This design was run with a modified .lib file in place of the original IHP SG13G2 PDK's. Gate delays, capacitances and power were changed (see the excerpt below), so these are not the results of the original IHP SG13G2. The PDK's .lef, .gds and wire RC files are unchanged.

$ cat src/rtl/encrypt_function_4.sv
// Encrypts a 60-bit plaintext by adding a key expanded from a free-running 11-bit LFSR.
// The addition is done serially in four 15-bit slices; the packet is held until accepted downstream.
module encrypt_function_4 (
    input  logic        Clk,
    input  logic        Rst_n,
    input  logic        in_valid,
    output logic        in_ready,
    input  logic [59:0] plain,
    input  logic [5:0]  tag,
    output logic        out_valid,
    input  logic        out_ready,
    output logic [0:77] out_packet
);

    typedef enum logic [1:0] {IDLE, ADD, HOLD} state_t;

    state_t      state;
    logic [10:0] lfsr;
    logic [59:0] plain_q;
    logic [59:0] key_q;
    logic [59:0] sum_q;
    logic [5:0]  tag_q;
    logic [10:0] rand_q;
    logic        carry;
    logic [1:0]  slice_cnt;
    logic [15:0] slice_sum;
    logic [59:0] key_now;

    assign key_now   = {lfsr, ~lfsr, ~lfsr, lfsr, ~lfsr, lfsr[10:6]};
    assign slice_sum = {1'b0, plain_q[14:0]} + {1'b0, key_q[14:0]} + {15'd0, carry};

    always_ff @(posedge Clk or negedge Rst_n) begin
        if (!Rst_n) begin
            lfsr <= 11'h001;
        end else begin
            lfsr <= {lfsr[9:0], lfsr[10] ^ lfsr[8]};
        end
    end

    // Operands shift down one slice per cycle; sum slices enter at the top,
    // so after four cycles sum_q[59:15] holds slices 2..0 in place.
    always_ff @(posedge Clk or negedge Rst_n) begin
        if (!Rst_n) begin
            state      <= IDLE;
            in_ready   <= 1'b1;
            out_valid  <= 1'b0;
            out_packet <= '0;
            plain_q    <= '0;
            key_q      <= '0;
            sum_q      <= '0;
            tag_q      <= '0;
            rand_q     <= '0;
            carry      <= 1'b0;
            slice_cnt  <= '0;
        end else begin
            case (state)
                IDLE: begin
                    if (in_valid) begin
                        plain_q   <= plain;
                        tag_q     <= tag;
                        rand_q    <= lfsr;
                        key_q     <= key_now;
                        carry     <= 1'b0;
                        slice_cnt <= '0;
                        in_ready  <= 1'b0;
                        state     <= ADD;
                    end
                end
                ADD: begin
                    plain_q   <= {15'd0, plain_q[59:15]};
                    key_q     <= {15'd0, key_q[59:15]};
                    sum_q     <= {slice_sum[14:0], sum_q[59:15]};
                    carry     <= slice_sum[15];
                    slice_cnt <= slice_cnt + 2'd1;
                    if (slice_cnt == 2'd3) begin
                        out_packet <= {tag_q, rand_q, slice_sum[15], slice_sum[14:0], sum_q[59:15]};
                        out_valid  <= 1'b1;
                        state      <= HOLD;
                    end
                end
                HOLD: begin
                    if (out_ready) begin
                        out_valid <= 1'b0;
                        in_ready  <= 1'b1;
                        state     <= IDLE;
                    end
                end
                default: begin
                    state <= IDLE;
                end
            endcase
        end
    end

endmodule

$ cat config.mk
export PLATFORM = ihp-sg13g2
export DESIGN_NAME = encrypt_function_4
export DESIGN_NICKNAME = d
export VERILOG_FILES = /design/src/rtl/encrypt_function_4.sv
export SDC_FILE = /design/constraint.sdc
export NUM_CORES = 1
export LEC_CHECK = 0
export ABC_AREA = 0
export BUFFER_PORTS_ARGS = -buffer_cell sg13g2_buf_2
export CAP_MARGIN = 20
export CORE_AREA = 22 22 218 221
export DETAILED_ROUTE_END_ITERATION = 7
export DIE_AREA = 0 0 240 243
export LIB_FILES = /design/modified/sg13g2_stdcell_typ_1p20V_25C.lib
export PLACE_DENSITY = 0.88
export SYNTH_ARGS = -nofsm -noshare
export SYNTH_HDL_FRONTEND = slang
export SYNTH_SLANG_ARGS = --single-unit
$ cat constraint.sdc
create_clock -name Clk -period 1.9 [get_ports Clk]
set_clock_uncertainty 0.05 [all_clocks]
set_input_delay 0 -clock Clk [delete_from_list [all_inputs] [get_ports Clk]]
set_output_delay 0 -clock Clk [all_outputs]
set_load 0.02 [all_outputs]
$ cat ihp-sg13g2_excerpts/config.mk
# From ihp-sg13g2/config.mk (excerpt)
# The design's config.mk overrides what is set with ?=.
export DONT_USE_CELLS += \
sg13g2_lgcp_1 \
sg13g2_sighold \
sg13g2_slgcp_1 \
sg13g2_dfrbp_2
export MIN_ROUTING_LAYER    ?= Metal2
export MAX_ROUTING_LAYER    ?= Metal5
$ cat ihp-sg13g2_excerpts/tech.lef
# From ihp-sg13g2/lef/sg13g2_tech.lef (excerpt)
LAYER Metal1
  TYPE ROUTING ;
  DIRECTION HORIZONTAL ;
  PITCH 0.42 ;
  WIDTH 0.16 ;
END Metal1
LAYER Metal2
  TYPE ROUTING ;
  DIRECTION VERTICAL ;
  PITCH 0.48 ;
  WIDTH 0.20 ;
END Metal2
LAYER Metal3
  TYPE ROUTING ;
  DIRECTION HORIZONTAL ;
  PITCH 0.42 ;
  WIDTH 0.20 ;
END Metal3
LAYER Metal4
  TYPE ROUTING ;
  DIRECTION VERTICAL ;
  PITCH 0.48 ;
  WIDTH 0.20 ;
END Metal4
LAYER Metal5
  TYPE ROUTING ;
  DIRECTION HORIZONTAL ;
  PITCH 0.42 ;
  WIDTH 0.20 ;
END Metal5
# From ihp-sg13g2/lef/sg13g2_stdcell.lef (excerpt)
SITE CoreSite
  CLASS CORE ;
  SIZE 0.48 BY 3.78 ;
END CoreSite
$ cat ihp-sg13g2_excerpts/setRC.tcl
# From ihp-sg13g2/setRC.tcl (excerpt)
# kohm/um and pF/um, for estimates until the routed wires are extracted.
set_layer_rc -layer Metal2 -resistance 2.53519E-03 -capacitance 1.69121E-04
set_layer_rc -layer Metal3 -resistance 1.54329E-03 -capacitance 1.82832E-04
set_layer_rc -layer Metal4 -resistance 6.31424E-04 -capacitance 1.66454E-04
set_layer_rc -layer Metal5 -resistance 6.84051E-04 -capacitance 8.57431E-05
set_wire_rc -signal -resistance 2.07259E-03 -capacitance 1.73072E-04
set_wire_rc -clock -resistance 2.48603E-03 -capacitance 1.44812E-04
$ cat ihp-sg13g2_excerpts/modified/cells.lib
/* modified .lib (not the original values) */
/* An excerpt, not the whole library; the values are the modified ones that the flow read. It holds,
   for a selection of cell families, the type with the most instances after synthesis of the first
   run. Some cells of the worst setup path after synthesis of the first run are included. Delay
   tables are given for some arcs of that path, cut to the rows and columns near its slews and
   loads. Where several tables fit an arc's edges, the slowest sets its delay; tables that set no
   delay on this path are left out. The other tables are samples, cut to their first index points.
   Everything else is left out. */
/* /design/modified/sg13g2_stdcell_typ_1p20V_25C.lib (modified) */
library (sg13g2_stdcell_typ_1p20V_25C) {
  delay_model : table_lookup;
  capacitive_load_unit (1,pf);
  leakage_power_unit : "1pW";
  time_unit : "1ns";
  voltage_unit : "1V";
  input_threshold_pct_fall : 50;
  input_threshold_pct_rise : 50;
  nom_voltage : 1.2;
  output_threshold_pct_fall : 50;
  output_threshold_pct_rise : 50;
  slew_lower_threshold_pct_fall : 20;
  slew_lower_threshold_pct_rise : 20;
  slew_upper_threshold_pct_fall : 80;
  slew_upper_threshold_pct_rise : 80;
  power_lut_template (POWER_7x7ds1) {
    variable_1 : input_transition_time;
    variable_2 : total_output_net_capacitance;
  }
  lu_table_template (TIMING_DELAY_7x7ds1) {
    variable_1 : input_net_transition;
    variable_2 : total_output_net_capacitance;
  }
  power_lut_template (passive_POWER_7x1ds1) {
    variable_1 : input_transition_time;
  }
  cell (sg13g2_a21oi_1) {
    area : 9.072;
    cell_leakage_power : 124.78;
    pin (Y) {
      direction : "output";
      function : "!((A1*A2)+B1)";
      max_capacitance : 0.3;
    }
    pin (A1) {
      direction : "input";
      capacitance : 0.00334545;
      rise_capacitance : 0.00331437;
      fall_capacitance : 0.00337653;
    }
    pin (A2) {
      direction : "input";
      capacitance : 0.00338493;
      rise_capacitance : 0.00343636;
      fall_capacitance : 0.00333351;
    }
    pin (B1) {
      direction : "input";
      capacitance : 0.0031949;
      rise_capacitance : 0.00327317;
      fall_capacitance : 0.00311665;
    }
  }
  cell (sg13g2_a21oi_2) {
    area : 14.5152;
    pin (Y) {
      direction : "output";
      function : "!((A1*A2)+B1)";
      max_capacitance : 0.6;
      timing () {
        related_pin : "B1";
        timing_sense : negative_unate;
        timing_type : combinational;
        when : "(A1 * !A2)";
        cell_rise (TIMING_DELAY_7x7ds1) {
          index_1 ("0.0186, 0.0966, 0.174");
          index_2 ("0.001, 0.0468");
          values ( \
            "0.050651, 0.223269", \
            "0.0832284, 0.267667", \
            "0.102273, 0.310382" \
          );
        }
      }
    }
    pin (A1) {
      direction : "input";
      capacitance : 0.00645247;
      rise_capacitance : 0.0063915;
      fall_capacitance : 0.00651344;
    }
    pin (A2) {
      direction : "input";
      capacitance : 0.00674911;
      rise_capacitance : 0.00685021;
      fall_capacitance : 0.00664801;
    }
    pin (B1) {
      direction : "input";
      capacitance : 0.00626052;
      rise_capacitance : 0.00641763;
      fall_capacitance : 0.0061034;
    }
  }
  cell (sg13g2_and2_1) {
    area : 9.072;
    cell_leakage_power : 151.371;
    pin (X) {
      direction : "output";
      function : "(A*B)";
      max_capacitance : 0.3;
      timing () {
        related_pin : "A";
        timing_sense : positive_unate;
        timing_type : combinational;
        cell_rise (TIMING_DELAY_7x7ds1) {
          index_1 ("0.0186, 0.0966");
          index_2 ("0.001, 0.0234");
          values ( \
            "0.0742532, 0.151292", \
            "0.110306, 0.188434" \
          );
        }
      }
    }
    pin (A) {
      direction : "input";
      capacitance : 0.00264426;
      rise_capacitance : 0.00264614;
      fall_capacitance : 0.00264237;
    }
    pin (B) {
      direction : "input";
      capacitance : 0.00263756;
      rise_capacitance : 0.00269308;
      fall_capacitance : 0.00258205;
    }
  }
  cell (sg13g2_buf_1) {
    area : 7.2576;
    cell_leakage_power : 174.301;
    pin (X) {
      direction : "output";
      function : "A";
      max_capacitance : 0.3;
    }
    pin (A) {
      direction : "input";
      capacitance : 0.0026029;
      rise_capacitance : 0.00263664;
      fall_capacitance : 0.00256916;
    }
  }
  cell (sg13g2_buf_16) {
    area : 45.36;
    pin (X) {
      direction : "output";
      function : "A";
      max_capacitance : 4.8;
      timing () {
        related_pin : "A";
        timing_sense : positive_unate;
        timing_type : combinational;
        cell_fall (TIMING_DELAY_7x7ds1) {
          index_1 ("0.0186, 0.0966, 0.174");
          index_2 ("0.001, 0.3744, 0.624");
          values ( \
            "0.0517608, 0.106239, 0.135556", \
            "0.0821287, 0.137668, 0.166913", \
            "0.102292, 0.159506, 0.188848" \
          );
        }
      }
    }
    pin (A) {
      direction : "input";
      capacitance : 0.0196074;
      rise_capacitance : 0.0199362;
      fall_capacitance : 0.0192786;
    }
  }
  cell (sg13g2_dfrbpq_1) {
    area : 48.9888;
    cell_leakage_power : 714.722;
    pin (Q) {
      direction : "output";
      function : "IQ";
      max_capacitance : 0.3;
      timing () {
        related_pin : "CLK";
        timing_sense : non_unate;
        timing_type : rising_edge;
        cell_fall (TIMING_DELAY_7x7ds1) {
          index_1 ("0.0186, 0.0966, 0.174");
          index_2 ("0.001, 0.0234, 0.039");
          values ( \
            "0.138857, 0.188206, 0.219358", \
            "0.172705, 0.222168, 0.253443", \
            "0.195459, 0.244896, 0.276137" \
          );
        }
      }
    }
    pin (CLK) {
      direction : "input";
      capacitance : 0.00362828;
      rise_capacitance : 0.00388985;
      fall_capacitance : 0.00332312;
      internal_power () {
        rise_power (passive_POWER_7x1ds1) {
          index_1 ("0.0186, 0.0966, 0.174");
          values ( \
            "0.00817463, 0.00788877, 0.00790831" \
          );
        }
      }
    }
    pin (D) {
      direction : "input";
      capacitance : 0.0018597;
      rise_capacitance : 0.00184648;
      fall_capacitance : 0.00187293;
    }
    pin (RESET_B) {
      direction : "input";
      capacitance : 0.00666352;
      rise_capacitance : 0.00667653;
      fall_capacitance : 0.00665268;
    }
    ff (IQ,IQN) {
      clear : "RESET_B'";
      clocked_on : "CLK";
      next_state : "D";
    }
  }
  cell (sg13g2_inv_1) {
    area : 5.4432;
    cell_leakage_power : 92.6147;
    pin (Y) {
      direction : "output";
      function : "!(A)";
      max_capacitance : 0.3;
      timing () {
        related_pin : "A";
        timing_sense : negative_unate;
        timing_type : combinational;
        cell_rise (TIMING_DELAY_7x7ds1) {
          index_1 ("0.0186, 0.0966");
          index_2 ("0.001, 0.0234, 0.039");
          values ( \
            "0.013984, 0.0577299, 0.0871332", \
            "0.0270867, 0.0866177, 0.117193" \
          );
        }
      }
    }
    pin (A) {
      direction : "input";
      capacitance : 0.00378503;
      rise_capacitance : 0.00385334;
      fall_capacitance : 0.00371674;
    }
  }
  cell (sg13g2_mux2_1) {
    area : 18.144;
    cell_leakage_power : 487.751;
    pin (X) {
      direction : "output";
      function : "(!S*A0)+(S*A1)";
      max_capacitance : 0.3;
      timing () {
        related_pin : "A0";
        timing_sense : positive_unate;
        timing_type : combinational;
        cell_rise (TIMING_DELAY_7x7ds1) {
          index_1 ("0.0186, 0.0966");
          index_2 ("0.001, 0.0234, 0.039");
          values ( \
            "0.0754296, 0.142855, 0.185236", \
            "0.109336, 0.177079, 0.219553" \
          );
        }
      }
      internal_power () {
        related_pin : "S";
        rise_power (POWER_7x7ds1) {
          index_1 ("0.0186, 0.0966");
          index_2 ("0.001, 0.0234");
          values ( \
            "0.00916754, 0.00955194", \
            "0.00907528, 0.0094402" \
          );
        }
      }
    }
    pin (A0) {
      direction : "input";
      capacitance : 0.00294738;
      rise_capacitance : 0.00299239;
      fall_capacitance : 0.00290236;
    }
    pin (A1) {
      direction : "input";
      capacitance : 0.00305769;
      rise_capacitance : 0.00310251;
      fall_capacitance : 0.00301286;
    }
    pin (S) {
      direction : "input";
      capacitance : 0.00535333;
      rise_capacitance : 0.00540239;
      fall_capacitance : 0.00530427;
    }
  }
  cell (sg13g2_nand2_1) {
    area : 7.2576;
    cell_leakage_power : 138.118;
    pin (Y) {
      direction : "output";
      function : "!(A*B)";
      max_capacitance : 0.3;
    }
    pin (A) {
      direction : "input";
      capacitance : 0.00285707;
      rise_capacitance : 0.00289836;
      fall_capacitance : 0.00281578;
    }
    pin (B) {
      direction : "input";
      capacitance : 0.00294834;
      rise_capacitance : 0.00306507;
      fall_capacitance : 0.0028316;
    }
  }
  cell (sg13g2_nand3_1) {
    area : 9.072;
    pin (Y) {
      direction : "output";
      function : "!(A*B*C)";
      max_capacitance : 0.3;
      timing () {
        related_pin : "A";
        timing_sense : negative_unate;
        timing_type : combinational;
        cell_rise (TIMING_DELAY_7x7ds1) {
          index_1 ("0.0186, 0.0966");
          index_2 ("0.001, 0.0234");
          values ( \
            "0.0243377, 0.0849178", \
            "0.0468295, 0.12575" \
          );
        }
      }
    }
    pin (A) {
      direction : "input";
      capacitance : 0.00285097;
      rise_capacitance : 0.00288658;
      fall_capacitance : 0.00281536;
    }
    pin (B) {
      direction : "input";
      capacitance : 0.0029794;
      rise_capacitance : 0.00308376;
      fall_capacitance : 0.00287503;
    }
    pin (C) {
      direction : "input";
      capacitance : 0.00294938;
      rise_capacitance : 0.00306925;
      fall_capacitance : 0.00282951;
    }
  }
  cell (sg13g2_nor2_1) {
    area : 7.2576;
    cell_leakage_power : 101.996;
    pin (Y) {
      direction : "output";
      function : "!(A+B)";
      max_capacitance : 0.3;
      timing () {
        related_pin : "A";
        timing_sense : negative_unate;
        timing_type : combinational;
        cell_rise (TIMING_DELAY_7x7ds1) {
          index_1 ("0.0186, 0.0966");
          index_2 ("0.001, 0.0234");
          values ( \
            "0.0406895, 0.167729", \
            "0.0636423, 0.197919" \
          );
        }
      }
    }
    pin (A) {
      direction : "input";
      capacitance : 0.00328393;
      rise_capacitance : 0.00325315;
      fall_capacitance : 0.00331471;
    }
    pin (B) {
      direction : "input";
      capacitance : 0.00315258;
      rise_capacitance : 0.00323219;
      fall_capacitance : 0.00307297;
    }
  }
  cell (sg13g2_o21ai_1) {
    area : 9.072;
    cell_leakage_power : 235.55;
    pin (Y) {
      direction : "output";
      function : "!((A1+A2)*B1)";
      max_capacitance : 0.3;
      timing () {
        related_pin : "A1";
        timing_sense : negative_unate;
        timing_type : combinational;
        cell_rise (TIMING_DELAY_7x7ds1) {
          index_1 ("0.0186, 0.0966");
          index_2 ("0.001, 0.0234, 0.039");
          values ( \
            "0.0601573, 0.201264, 0.297886", \
            "0.0858135, 0.230429, 0.327305" \
          );
        }
      }
      internal_power () {
        related_pin : "B1";
        rise_power (POWER_7x7ds1) {
          index_1 ("0.0186, 0.0966");
          index_2 ("0.001, 0.0234, 0.039");
          values ( \
            "0.00126008, 0.0016422, 0.00163653", \
            "0.00114597, 0.00146658, 0.00149558" \
          );
        }
      }
    }
    pin (A1) {
      direction : "input";
      capacitance : 0.003911;
      rise_capacitance : 0.00401845;
      fall_capacitance : 0.00380355;
    }
    pin (A2) {
      direction : "input";
      capacitance : 0.0038751;
      rise_capacitance : 0.00409195;
      fall_capacitance : 0.00365825;
    }
    pin (B1) {
      direction : "input";
      capacitance : 0.00372317;
      rise_capacitance : 0.00382756;
      fall_capacitance : 0.00361878;
    }
  }
  cell (sg13g2_or4_1) {
    area : 14.5152;
    cell_leakage_power : 250.7;
    pin (X) {
      direction : "output";
      function : "(A+B+C+D)";
      max_capacitance : 0.3;
      timing () {
        related_pin : "C";
        timing_sense : positive_unate;
        timing_type : combinational;
        cell_fall (TIMING_DELAY_7x7ds1) {
          index_1 ("0.0186, 0.0966");
          index_2 ("0.001, 0.0234");
          values ( \
            "0.204473, 0.311039", \
            "0.235994, 0.343346" \
          );
        }
      }
    }
    pin (A) {
      direction : "input";
      capacitance : 0.002769;
      rise_capacitance : 0.00278309;
      fall_capacitance : 0.00275491;
    }
    pin (B) {
      direction : "input";
      capacitance : 0.00267195;
      rise_capacitance : 0.00270951;
      fall_capacitance : 0.0026344;
    }
    pin (C) {
      direction : "input";
      capacitance : 0.0026369;
      rise_capacitance : 0.00269145;
      fall_capacitance : 0.00258236;
    }
    pin (D) {
      direction : "input";
      capacitance : 0.00254905;
      rise_capacitance : 0.00266063;
      fall_capacitance : 0.00243747;
    }
  }
  cell (sg13g2_xnor2_1) {
    area : 14.5152;
    cell_leakage_power : 245.406;
    pin (Y) {
      direction : "output";
      function : "!(A^B)";
      max_capacitance : 0.3;
      timing () {
        related_pin : "A";
        timing_sense : non_unate;
        timing_type : combinational;
        cell_rise (TIMING_DELAY_7x7ds1) {
          index_1 ("0.0186, 0.0966, 0.174");
          index_2 ("0.001, 0.0234");
          values ( \
            "0.0369893, 0.126762", \
            "0.0557177, 0.148636", \
            "0.0673521, 0.16753" \
          );
        }
      }
    }
    pin (A) {
      direction : "input";
      capacitance : 0.00843268;
      rise_capacitance : 0.00848247;
      fall_capacitance : 0.0083829;
    }
    pin (B) {
      direction : "input";
      capacitance : 0.00763247;
      rise_capacitance : 0.00766441;
      fall_capacitance : 0.00760052;
    }
  }
}
# results with the modified .lib
### After elaboration in Yosys (flattened, before gate mapping)

Cells that the tools add are included.

| operators by class | value |
|---|---|
| eq/ne operators | 6 |
| reduce and logical (&&, ||, !) cells | 10 |
| bitwise operators | 2 |
| multiply operators | 0 |
| div/mod/pow operators | 0 |
| $add $sub $neg | 3 |
| mux-type cells | 17 |
| shift operators | 0 |
| $lt $le $gt $ge | 0 |

Operators by type and width:

| kind | count |
|---|---|
| 60-bit one-hot mux with 2 select lines | 2 |
| 60-bit 2-to-1 mux | 2 |
| 15-bit by 15-bit adder with 16-bit output | 1 |
| 16-bit by 1-bit adder with 16-bit output | 1 |
| 11-bit NOT | 1 |
| 3-bit AND reduction | 3 |
| 2-bit 2-to-1 mux | 4 |
| 2-bit inequality test, second input constant | 3 |
| 1-bit one-hot mux with 2 select lines | 3 |
| 2-bit one-hot mux with 3 select lines | 1 |
| 2-bit AND reduction | 3 |
| 2-bit nonzero test | 3 |
| 2-bit equality test, second input constant | 2 |
| 1-bit 2-to-1 mux | 4 |
| 2-bit one-hot mux with 2 select lines | 1 |
| 2-bit by 1-bit adder with 2-bit output, second input constant | 1 |
| 2-bit by 1-bit equality test with 1-bit output, second input constant | 1 |
| 2-bit zero test | 1 |
| 1-bit XOR | 1 |

| word-level totals | value |
|---|---|
| input port bits | 70 |
| register bits after elaboration | 293 |
| bits in read-only memories | 0 |
| RAM bits | 0 |
| output and inout bits | 80 |
| memories kept | 0 |
| latch bits | 0 |
| logic and storage cells | 50 |

### Depth between registers and ports, before layout

Gate-level depths: netlist of the first run.

| depth | value |
|---|---|
| depth after elaboration | 3 |
| mapped depth | 12 |

### Worst setup path after synthesis of the first run

No wires, ideal clock.

| timing path | value |
|---|---|
| kind | register to register |
| start | reg key_q[5] |
| end | reg out_packet[19] (netlist bit) |
| library setup time | 0.107 ns |
| cell stages (with the launch flop) | 9 |
| setup slack | 0.347 ns |
| period minus slack after synthesis | 1.553 ns |
| arrival time | 1.396 ns |
| cell sequence | dfrbpq_1 -> buf_16 -> a221oi_1 -> a21o_2 -> a22oi_1 -> a21oi_2 -> a21oi_2 -> or4_1 -> nand3_1 |

| on the way | value |
|---|---|
| cells in the longest elaborated chain, start to end | 2 |

Ends and longest elaborated chain:

| element | RTL line | text |
|---|---|---|
| from (decl) | 20 | `logic [59:0] key_q;` |
| from (signal assigned) | 62 | `key_q <= key_now;` |
| from (signal assigned) | 71 | `key_q <= {15'd0, key_q[59:15]};` |
| 15-bit by 15-bit adder with 16-bit output | 30 | `assign slice_sum = {1'b0, plain_q[14:0]} + {1'b0, key_q[14:0]} + {15'd0, carry};` |
| 16-bit by 1-bit adder with 16-bit output | 30 |  |
| to (signal assigned) | 76 | `out_packet <= {tag_q, rand_q, slice_sum[15], slice_sum[14:0], sum_q[59:15]};` |
| to (decl) | 12 | `output logic [0:77] out_packet` |

Every way passes these cells.
A chain may end at the register's enable or synchronous reset.

### Worst setup path after layout of the first run

| timing path | value |
|---|---|
| start | reg plain_q[2] |
| end | reg out_packet[19] (netlist bit) |

| on the way | value |
|---|---|
| cells in the longest elaborated chain, start to end | 2 |

Ends and longest elaborated chain:

| element | RTL line | text |
|---|---|---|
| from (decl) | 19 | `logic [59:0] plain_q;` |
| from (signal assigned) | 59 | `plain_q <= plain;` |
| from (signal assigned) | 70 | `plain_q <= {15'd0, plain_q[59:15]};` |
| 15-bit by 15-bit adder with 16-bit output | 30 |  |
| 16-bit by 1-bit adder with 16-bit output | 30 |  |

Every way passes these cells.

### Use of the excerpt's cells after synthesis of the first run

Cells by type:

| cell | count | area (um2) |
|---|---|---|
| dfrbpq_1 | 278 | 13618.9 |
| o21ai_1 | 131 | 1188.4 |
| nand2_1 | 131 | 950.7 |
| mux2_1 | 118 | 2141.0 |
| a21oi_1 | 102 | 925.3 |
| buf_1 | 71 | 515.3 |
| and2_1 | 47 | 426.4 |
| inv_1 | 42 | 228.6 |
| nor2_1 | 37 | 268.5 |
| xnor2_1 | 24 | 348.4 |
| nand3_1 | 10 | 90.7 |
| a21oi_2 | 3 | 43.5 |
| or4_1 | 3 | 43.5 |
| buf_16 | 1 | 45.4 |
| other types (16) | 96 | 1156.5 |
| all cells | 1094 | 21991.2 |

### Cell delays on the worst setup path before layout of the first run

No wires, ideal clock.

| start of the path | value |
|---|---|
| kind | register to register |
| clock arrival at the launching flip-flop | 0.0000 ns |

Arcs:

| cell | pins | edge in and out | slew at the input (ns) | load capacitance (pF) | cell delay (ns) |
|---|---|---|---|---|---|
| dfrbpq_1 | CLK->Q | rise->fall | 0.0000 | 0.0193 | 0.1710 |
| buf_16 | A->X | fall->fall | 0.0602 | 0.0229 | 0.0712 |
| a221oi_1 | A2->Y | fall->rise | 0.0178 | 0.0101 | 0.2514 |
| a21o_2 | A2->X | rise->rise | 0.2444 | 0.0074 | 0.2249 |
| a22oi_1 | B1->Y | rise->fall | 0.0483 | 0.0092 | 0.1068 |
| a21oi_2 | B1->Y | fall->rise | 0.1071 | 0.0186 | 0.1578 |
| a21oi_2 | A2->Y | rise->fall | 0.1419 | 0.0125 | 0.1361 |
| or4_1 | C->X | fall->fall | 0.0859 | 0.0028 | 0.2404 |
| nand3_1 | A->Y | fall->rise | 0.0512 | 0.0018 | 0.0363 |

| at the end point | value |
|---|---|
| arrival time | 1.3959 ns |
| data required time | 1.7430 ns |
| setup slack | 0.3471 ns |

# results with the modified .lib
==> run metrics, run 1 <==
library cell contributing the largest single delay on the critical path=or4_1; final routed DRC violation total=0; final layout net count=1,485; Row Count=52; largest net degree at the start of global routing=9; remaining number of nets flagged by the antenna check after routing=0; count of cells resized by post-cts repair=0; Reg2Reg Setup Slack=210 ps; type of the setup path with the least slack=flop to flop; number of global-route vias before repair=9,432; clock-pin slew on the worst setup and hold paths=20 ps; area fraction in compound gates after synthesis=0.1202; number of nets produced by synthesis=1,164; clock insertion delay at the later pin of the skew report=260 ps; number of vias per cell after detailed routing=6.638; startpoint types=flop; Yosys top cell by area=dfrbpq_1; simple-gate share of the synthesized area=0.09513; final RePlAce weighted congestion=0.5715; Mean Syn Cell Area=20.10 um^2; Setup Viol. Count Final=0; unrepaired setup endpoints after global routing=false; global route overflow=0; number of antenna violations at the first check in global routing=0; layout overhead on the synthesized area=21.68%; most frequently used cell type in the post-synthesis netlist=dfrbpq_1; wire length per cell=32.46 um; ys flop type=dfrbpq_1; setup tns final=0 ps; Pwr per Cell Area=761.5 nW/um^2; height of the die=243 um; worst hold-check path type=input pin to flop; xor and xnor fraction of the mapped netlist area=0.02046; Seq/Total Area, Yosys=0.6193; multiplexer share of the synthesized area=0.09736; cell-by-cell trace of the critical path=a22oi_1 > nand2_1 > o21ai_1 > a21o_2 > a22oi_1 > a21oi_2 > a21oi_2 > or4_1 > nand3_1; number of max-slew violations in the final report=0; length of routed Metal4 wiring=2873 um; cell depth of the worst hold path=4; length of routed Metal3 wiring=19,830 um; library cells used by synthesis=30; area used by multi-input combinational logic=7328 um^2; die span in x=240 um; Crit. End Element=flop; Leakage Power=1544 nW; floorplan die area=58,320 um^2; Top Ports=150; Final Hold Vio Count=0; dominant combinational cell family by area after synthesis=compound AO/OA/AOI/OAI gates; antenna fix cells=0; worst path arrival time=1790 ps; post-route clock period utilization=0.8909; endpoint of the most critical register-to-register path=out_packet[19]; hold path startpoint=plain[2]; wire length on Metal2=23,320 um; via count=9,419; number of search-and-repair iterations in the first detailed-routing pass=4; maximum clock frequency=0.5908 GHz; peak fanout along the critical path=6; launch point of the worst reg-to-reg path=plain_q[2]; tap cell count=0; cell types with the highest counts after synthesis=278 x dfrbpq_1, 131 x nand2_1, 131 x o21ai_1; Clock Tree Root=buf_8; Max VDD drop=18.93 mV; number of fill cells in the layout=1,511; Max-slew headroom=0.8215; Util after Layout=0.6952; total routing usage reported by global routing=0.1036; worst hold endpoint=plain_q[2]; cell count after placement=1,303; input/output buffers=149; total core area=38,490 um^2; Tightest Pin Transition=447.7 ps; final critical path time including I/O delays and setup=1693 ps; 1st-iter DRT viols=604; share of final-layout standard cells stronger than drive strength 1=0.1550; clock sink count=278; global-route wire length before repair=70,060 um; Hold Worst Slack=18.47 ps; combined area of all synthesized cells=21,990 um^2; pins over their fanout limit=0; H-Tree Level Count=3; clock tree from TritonCTS=done; main area contributors after synthesis=dfrbpq_1 62%, mux2_1 9.7%, o21ai_1 5.4%, nand2_1 4.3%, a21oi_1 4.2%; Post-Layout Cell Count=1,419; total of flip-flops plus latches after synthesis=278; maximum single-stage delay on the critical path=260 ps; status=complete, no violations; final setup margin=207.3 ps; overall routed net length=46,060 um; flip-flop and latch area=13,620 um^2; CTS Buf Count=44; reg2reg path depth=9; cell family with the largest share of critical-path delay=compound AO/OA/AOI/OAI gates; total setup buffers inserted after CTS=0; synth warn=1; Initial Utilization=0.5713; uppermost layer routed=Metal5; Synth Instances=1,094; post-placement worst setup slack=237.7 ps; Yosys top cell area share=0.6193; number of max-capacitance violations reported=0; placed wire-length estimate=30,190 um; data required time at the worst endpoint=2000 ps; maximum number of buffers from clock root to sink=3; combined buffer and inverter count along the critical path=0
## layout by cell type, fill, tap and decap left out, drive strengths merged, types with 24 or more instances in the layout
| cell | synthesis | final |
|---|---|---|
| dlygate4sd3 | 0 | 66 |
| o21ai | 131 | 131 |
| a22oi | 29 | 29 |
| and2 | 47 | 47 |
| a21oi | 105 | 105 |
| buf | 88 | 346 |
| inv | 42 | 43 |
| nor2 | 37 | 37 |
| xnor2 | 24 | 24 |
| nand2 | 131 | 131 |
| mux2 | 118 | 118 |
| dfrbpq | 278 | 278 |
## final cells by class
cell class / count / share of cell area
Sequential cell: 278 / 0.5089
Multi-Input combinational cell: 686 / 0.2738
Inverter: 42 / 0.008543
Timing Repair Buffer: 363 / 0.1327
Clock inverter: 1 / 0.0002712
Clock buffer: 49 / 0.07573
## state kept, by name (all words and copies together), names as in the netlist
name / count
out_packet: 78
tag_q: 6
rand_q: 11
key_q: 60
lfsr: 11
plain_q: 60
slice_cnt: 2
sum_q: 45
carry: 1
out_valid: 1
in_ready: 1
state: 2
## worst min-delay path, stage by stage
cell	delay (ps)
buf_2	50
mux2_1	100
nor2_1	60
a21oi_1	50
## layer usage
layer,up-vias,global-route usage
Metal5,-,0
Metal2,4402,0.2631
Metal4,9,0.009802
Metal1,4599,-
Metal3,409,0.1555
## metrics by stage
step	instance area (um^2)	power, W
2_1_floorplan	21990	0.01389
3_3_place_gp	23650	0.01550
3_5_place_dp	23650	0.01586
4_1_cts	26760	0.02030
5_1_grt	26760	0.02146
6_report	26760	0.02038
## worst max path at each step
stage	startpoint	cells after the start	slack, ps	end
final	plain_q[2]	9	210	out_packet[19]
after global routing	plain_q[5]	7	70	out_packet[19]
after CTS	plain_q[5]	7	220	out_packet[19]
after detailed placement	key_q[0]	10	240	sum_q[56]
after global placement	plain_q[5]	7	280	out_packet[19]
after floorplan	key_q[5]	8	350	out_packet[19]
## report_power, final
group / switching (W) / total, W / internal, W
Clock: 0.00203 / 0.00425 / 0.00222
Sequential: 0.00117 / 0.00966 / 0.00849
Combinational: 0.00405 / 0.00647 / 0.00242
Total: 0.00725 / 0.0204 / 0.0131
## repair_timing
item / CTS / global route
setup endpoints to repair: 0 / 0
hold endpoints to repair: 67 / 0
hold buffers: 66 / 0
## kinds of logic after synthesis
family,count (synthesis)
flops,278
buf+inv,130
compound gates,278
mux,118
xor+xnor,31
simple gates,259
No activity file was read; power rests on OpenSTA's default activity.
==> run 2, diff against run 1 <==
clock period = 1.6 ns   (was 1.9 ns; I/O delays follow)
# results with the modified .lib
==> run metrics, run 2 (same netlist as run 1, synthesis figures left out) <==
1st-iter DRT viols=564 (-6.6%); Row Count=52 (unchanged); number of vias per cell after detailed routing=6.525 (-1.7%); antenna fix cells=0 (unchanged); worst hold-check path type=input pin to flop; Top Ports=150 (unchanged); type of the setup path with the least slack=flop to flop; largest net degree at the start of global routing=9 (unchanged); Post-Layout Cell Count=1,454 (+2.5%); data required time at the worst endpoint=1690 ps (-310 ps); area used by multi-input combinational logic=7374 um^2 (+0.62%); cell count after placement=1,326 (+1.8%); total routing usage reported by global routing=0.1023 (-0.001324); pins over their fanout limit=0 (unchanged); hold path startpoint=in_valid; unrepaired setup endpoints after global routing=true; Crit path top cell by count=a21oi_2; setup tns final=0 ps (unchanged); post-route clock period utilization=0.9812 (+0.09033); flip-flop and latch area=13,630 um^2 (+0.11%); via count=9,487 (+0.72%); Final Hold Vio Count=0 (unchanged); clock sink count=278 (unchanged); overall routed net length=45,800 um (-0.57%); Util after Layout=0.7047 (+0.009521); status=complete, no violations; Pwr per Cell Area=895.7 nW/um^2 (+18%); number of fill cells in the layout=1,510 (-0.066%); tap cell count=0 (unchanged); register with the most flip-flops=out_packet; placed wire-length estimate=30,670 um (+1.6%); final routed DRC violation total=0 (unchanged); most frequent standard cell in the layout excluding fill and tap cells=dfrbpq_1; input/output buffers=149 (unchanged); Leakage Power=1511 nW (-2.1%); floorplan die area=58,320 um^2 (unchanged); max FFs per register=78 (unchanged); endpoint of the most critical register-to-register path=sum_q[58]; number of global-route vias before repair=9,429 (-0.032%); Clock Tree Root=buf_8; CTS Buf Count=44 (unchanged); layout overhead on the synthesized area=23.35%; H-Tree Level Count=3 (unchanged); share of final-layout standard cells stronger than drive strength 1=0.1651 (+0.01002); wire length per cell=31.50 um (-3.0%); number of max-capacitance violations reported=0 (unchanged); Reg2Reg Setup Slack=30 ps (-180 ps); clock tree from TritonCTS=done; Initial Utilization=0.5713 (unchanged); height of the die=243 um (unchanged); Max VDD drop=13.73 mV (-27%); library cell contributing the largest single delay on the critical path=a21o_2; final layout net count=1,520 (+2.4%); maximum number of buffers from clock root to sink=3 (unchanged); Tightest Pin Transition=329.9 ps (-117.7 ps); worst hold endpoint=in_ready; global-route wire length before repair=69,010 um (-1.5%); most frequent cells in the layout=270 x dfrbpq_1, 163 x buf_2, 163 x buf_1; Setup Viol. Count Final=0 (unchanged); launch point of the worst reg-to-reg path=key_q[2]; number of max-slew violations in the final report=0 (unchanged); Crit. End Element=flop; clock-pin slew on the worst setup and hold paths=20 ps (about the same); final critical path time including I/O delays and setup=1570 ps (-122.7 ps); maximum clock frequency=0.6369 GHz (+7.8%); worst path arrival time=1660 ps (-130 ps); reg2reg path depth=10 (+1); number of antenna violations at the first check in global routing=0 (unchanged); global route overflow=0 (unchanged); total core area=38,490 um^2 (unchanged); final RePlAce weighted congestion=0.5716 (about the same); cell depth of the worst hold path=4 (unchanged); Max-slew headroom=0.8684 (+0.04696); die span in x=240 um (unchanged); cell-by-cell trace of the critical path=buf_1 > o21ai_1 > a21oi_2 > o21ai_1 > a21o_2 > a22oi_1 > a21oi_2 > a21oi_2 > or4_1 > nand3_1; clock insertion delay at the later pin of the skew report=250 ps (about the same); remaining number of nets flagged by the antenna check after routing=0 (unchanged); number of search-and-repair iterations in the first detailed-routing pass=6 (+2); peak fanout along the critical path=4 (-2); maximum single-stage delay on the critical path=210 ps (-50 ps); startpoint types=flop; largest registers in the final layout=out_packet x78, key_q x60, plain_q x60
==> run 2: cell count changes in the layout (fill, tap and decap cells not counted), moves of 2 or more <==
cell	before	now
nor2_2	0	3
nor2_1	37	34
buf_1	133	163
a21oi_2	3	7
dfrbpq_1	278	270
dlygate4sd3_1	66	68
a21oi_1	102	98
dfrbpq_2	0	8
buf_8	10	12
==> run 2: power by group <==
part	internal, W	total, W	switching [W]
logic	0.00297	0.00788	0.00491
registers	0.0101	0.0114	0.00134
clock network	0.00263	0.00497	0.00234
total	0.0157	0.0243	0.00859
==> run 2: layer usage <==
layer   wire length, um  vias to the layer above  global-route usage
Metal5               36                        -                   0
Metal4             2671                        6            0.007067
Metal3            19520                      401              0.1514
Metal2            23580                     4395              0.2652
Metal1                -                     4685                   -
==> run 2: worst max path at each step <==
| stage | from | to |
|---|---|---|
| 3_3_place_gp | key_q[3] | sum_q[58] |
| 2_1_floorplan | key_q[5] | out_packet[19] |
| 4_1_cts | plain_q[2] | out_packet[19] |
| 5_1_grt | key_q[2] | sum_q[58] |
| 6_report | key_q[2] | sum_q[58] |
| 3_5_place_dp | key_q[0] | out_packet[21] |
==> run 2: stage by stage <==
step                      hold WS, ps  worst slack, ps  instance area [um^2]  total power (W)
after detailed placement        85.98           -28.58                 23820          0.01890
after CTS                       9.016          0.04763                 26990          0.02411
after global routing            28.44           -122.2                 27130          0.02560
final                           32.17            30.01                 27130          0.02430
after floorplan                 24.95            47.08                 21990          0.01649
after global placement          85.15            56.15                 23820          0.01847
==> run 2: timing repair <==
item	in CTS	in global routing
gates resized for setup	4	19
setup buffers	1	9
pin swaps	5	22
endpoints found under the setup margin	4	12
hold buffers	68	0
hold endpoints to repair	71	0
==> run 2: final cells by class <==
class / count / share of cell area
Clock inverter: 1 / 0.0002675
Inverter: 42 / 0.008428
Timing Repair Buffer: 398 / 0.1422
Clock buffer: 49 / 0.07471
Multi-Input combinational cell: 686 / 0.2718
Sequential cell: 278 / 0.5026
==> run 2: worst max-delay path, delay by kind of cell, from the launching register on <==
family	cells	cell delay, ps
AO/OA/AOI/OAI	7	920
buffers and inverters	1	60
flip-flops	1	170
AND/OR/NAND/NOR	2	260
==> run 3, diff against run 2 <==
HOLD_SLACK_MARGIN = 0.12   (was unset)
SETUP_SLACK_MARGIN = 0.15   (was unset)
# results with the modified .lib
==> run metrics, run 3 (same netlist as run 1, synthesis figures left out) <==
final routed DRC violation total=0 (unchanged); Max-slew headroom=0.8977 (+0.02925); Int Power=0.01584 W (+0.86%); Final Hold Vio Count=0 (unchanged); overall routed net length=47,030 um (+2.7%); via count=9,672 (+2.0%); area used by multi-input combinational logic=7415 um^2 (+0.57%); maximum single-stage delay on the critical path=230 ps (+20 ps); Pwr per Cell Area=896.2 nW/um^2 (about the same); global-route wire length before repair=71,150 um (+3.1%); flip-flop and latch area=13,640 um^2 (about the same); net load switching power=0.008745 W (+1.8%); share of final-layout standard cells stronger than drive strength 1=0.1824 (+0.01737); peak fanout along the critical path=4 (unchanged); Row Count=52 (unchanged); unrepaired setup endpoints after global routing=true; tap cell count=0 (unchanged); Initial Utilization=0.5713 (unchanged); wire length on Metal2=23,270 um (-1.3%); H-Tree Level Count=3 (unchanged); Sequential Power Share=0.467 (-0.004); post-route clock period utilization=1.009 (+0.02770); placed wire-length estimate=30,310 um (-1.2%); number of antenna violations at the first check in global routing=0 (unchanged); Clock Tree Root=buf_8; cell-by-cell trace of the critical path=a22oi_1 > nand2_1 > o21ai_1 > a21o_2 > a22oi_1 > a21oi_2 > buf_2 > nor2_2 > or4_1 > nand3_1; Hold Worst Slack=147.5 ps (+115.3 ps); switching share of total power=0.3557 (+0.002009); clock insertion delay at the later pin of the skew report=260 ps (about the same); 1st-iter DRT viols=626 (+11%); Leakage Power=1496 nW (-1.0%); wire length per cell=31.78 um (+0.88%); Top Ports=150 (unchanged); length of routed Metal4 wiring=3617 um (+35%); final RePlAce weighted congestion=0.5678 (-0.66%); number of max-capacitance violations reported=0 (unchanged); worst path arrival time=1710 ps (+50 ps); length of routed Metal3 wiring=20,130 um (+3.2%); setup tns final=-19.82 ps (-19.82 ps); library cell contributing the largest single delay on the critical path=a21o_2; power share of the combinational group=0.331 (+0.007); final setup margin=-14.31 ps (-44.32 ps); worst hold-check path type=input pin to flop; clock sink count=278 (unchanged); Tightest Pin Transition=256.6 ps (-73.35 ps); type of the setup path with the least slack=flop to flop; violated checks=setup timing; clock-pin slew on the worst setup and hold paths=20 ps (about the same); part of the total power dissipated in the clock network=0.203 (-0.002); clock tree from TritonCTS=done; height of the die=243 um (unchanged); die span in x=240 um (unchanged); total routing usage reported by global routing=0.1048 (+0.002450); total core area=38,490 um^2 (unchanged); Setup Viol. Count Final=2 (+2); global route overflow=0 (unchanged); register with the most flip-flops=out_packet; most frequent standard cell in the layout excluding fill and tap cells=dfrbpq_1; pins over their fanout limit=0 (unchanged); largest net degree at the start of global routing=9 (unchanged); input/output buffers=149 (unchanged); final critical path time including I/O delays and setup=1614 ps (+44.32 ps); number of global-route vias before repair=9,721 (+3.1%); data required time at the worst endpoint=1700 ps (about the same); number of search-and-repair iterations in the first detailed-routing pass=4 (-2); CTS Buf Count=44 (unchanged); maximum clock frequency=0.6195 GHz (-2.7%); max FFs per register=78 (unchanged); startpoint types=flop; largest registers in the final layout=out_packet x78, key_q x60, plain_q x60; layout overhead on the synthesized area=24.73%; Max VDD drop=21.03 mV (+53%); number of vias per cell after detailed routing=6.535 (+0.16%); antenna fix cells=0 (unchanged); status=finished, violations left; Crit path top cell by count=a22oi_1; number of fill cells in the layout=1,471 (-2.6%); most frequent cells in the layout=265 x dfrbpq_1, 177 x buf_2, 170 x buf_1; number of max-slew violations in the final report=0 (unchanged); final layout net count=1,546 (+1.7%); maximum number of buffers from clock root to sink=3 (unchanged); floorplan die area=58,320 um^2 (unchanged); Crit. End Element=flop; remaining number of nets flagged by the antenna check after routing=0 (unchanged)
run 3: layer usage:
layer | GRT usage | up-vias | part of all wire
Metal1 | - | 4727 | -
Metal2 | 0.2649 | 4499 | 0.49
Metal3 | 0.1553 | 442 | 0.43
Metal5 | 0 | - | 0.00023
Metal4 | 0.01345 | 4 | 0.077
run 3: repair_timing:
action                                  4_1_cts  5_1_grt
endpoints found under the hold margin        96        0
setup buffers                                19       12
cloned                                        0        0
gates resized for setup                      17       24
endpoints found under the setup margin       12       44
pin swaps                                    16       21
hold buffers                                 70        0
run 3: cell type report:
cell class	count	share of cell area
repair buffers	424	0.1499
flip-flops and latches	278	0.4973
inverters	42	0.008334
clock buffers	49	0.07388
multi-input cells	686	0.2703
clock inverters	1	0.0002646
run 3: per-stage QoR:
stage	util	worst slack, ps	instances	total power (W)	area, um^2
after global placement	0.6202	67.60	1329	0.01853	23870
after global routing	0.7126	-102.0	1480	0.02588	27430
after CTS	0.7076	80.84	1468	0.02420	27240
after floorplan	-	69.45	1094	0.01650	22000
final	0.7126	-14.31	1480	0.02458	27430
after detailed placement	0.6202	-12.52	1329	0.01893	23870
run 3: worst max-delay path: cells and delay by family, from the launching register on:
kind	cells	cell delay [ps]
buf+inv	1	100
flops	1	190
simple gates	4	400
compound gates	5	780
run 3: path summary, 6_finish.rpt:
check	start	endpoint	slack, ps	depth (start not counted)
worst max-delay path	key_q[2]	sum_q[58]	-10	10
worst min-delay path	out_ready	state[1]	150	3
max in group asynchronous	Rst_n	out_packet[69]	610	6
min in group asynchronous	Rst_n	plain_q[53]	210	2
worst max register to register	key_q[2]	sum_q[58]	-10	10
worst min register to register	lfsr[0]	lfsr[1]	180	1
run 3: power by group through the flow:
| stage | sequential (W) | clock [W] | combinational [W] |
|---|---|---|---|
| after floorplan | 0.0114 | 0 | 0.00508 |
| after global placement | 0.0113 | 0 | 0.00722 |
| after detailed placement | 0.0114 | 0 | 0.00748 |
| after CTS | 0.0114 | 0.00499 | 0.00777 |
| after global routing | 0.0117 | 0.00525 | 0.00890 |
| final | 0.0115 | 0.00498 | 0.00813 |
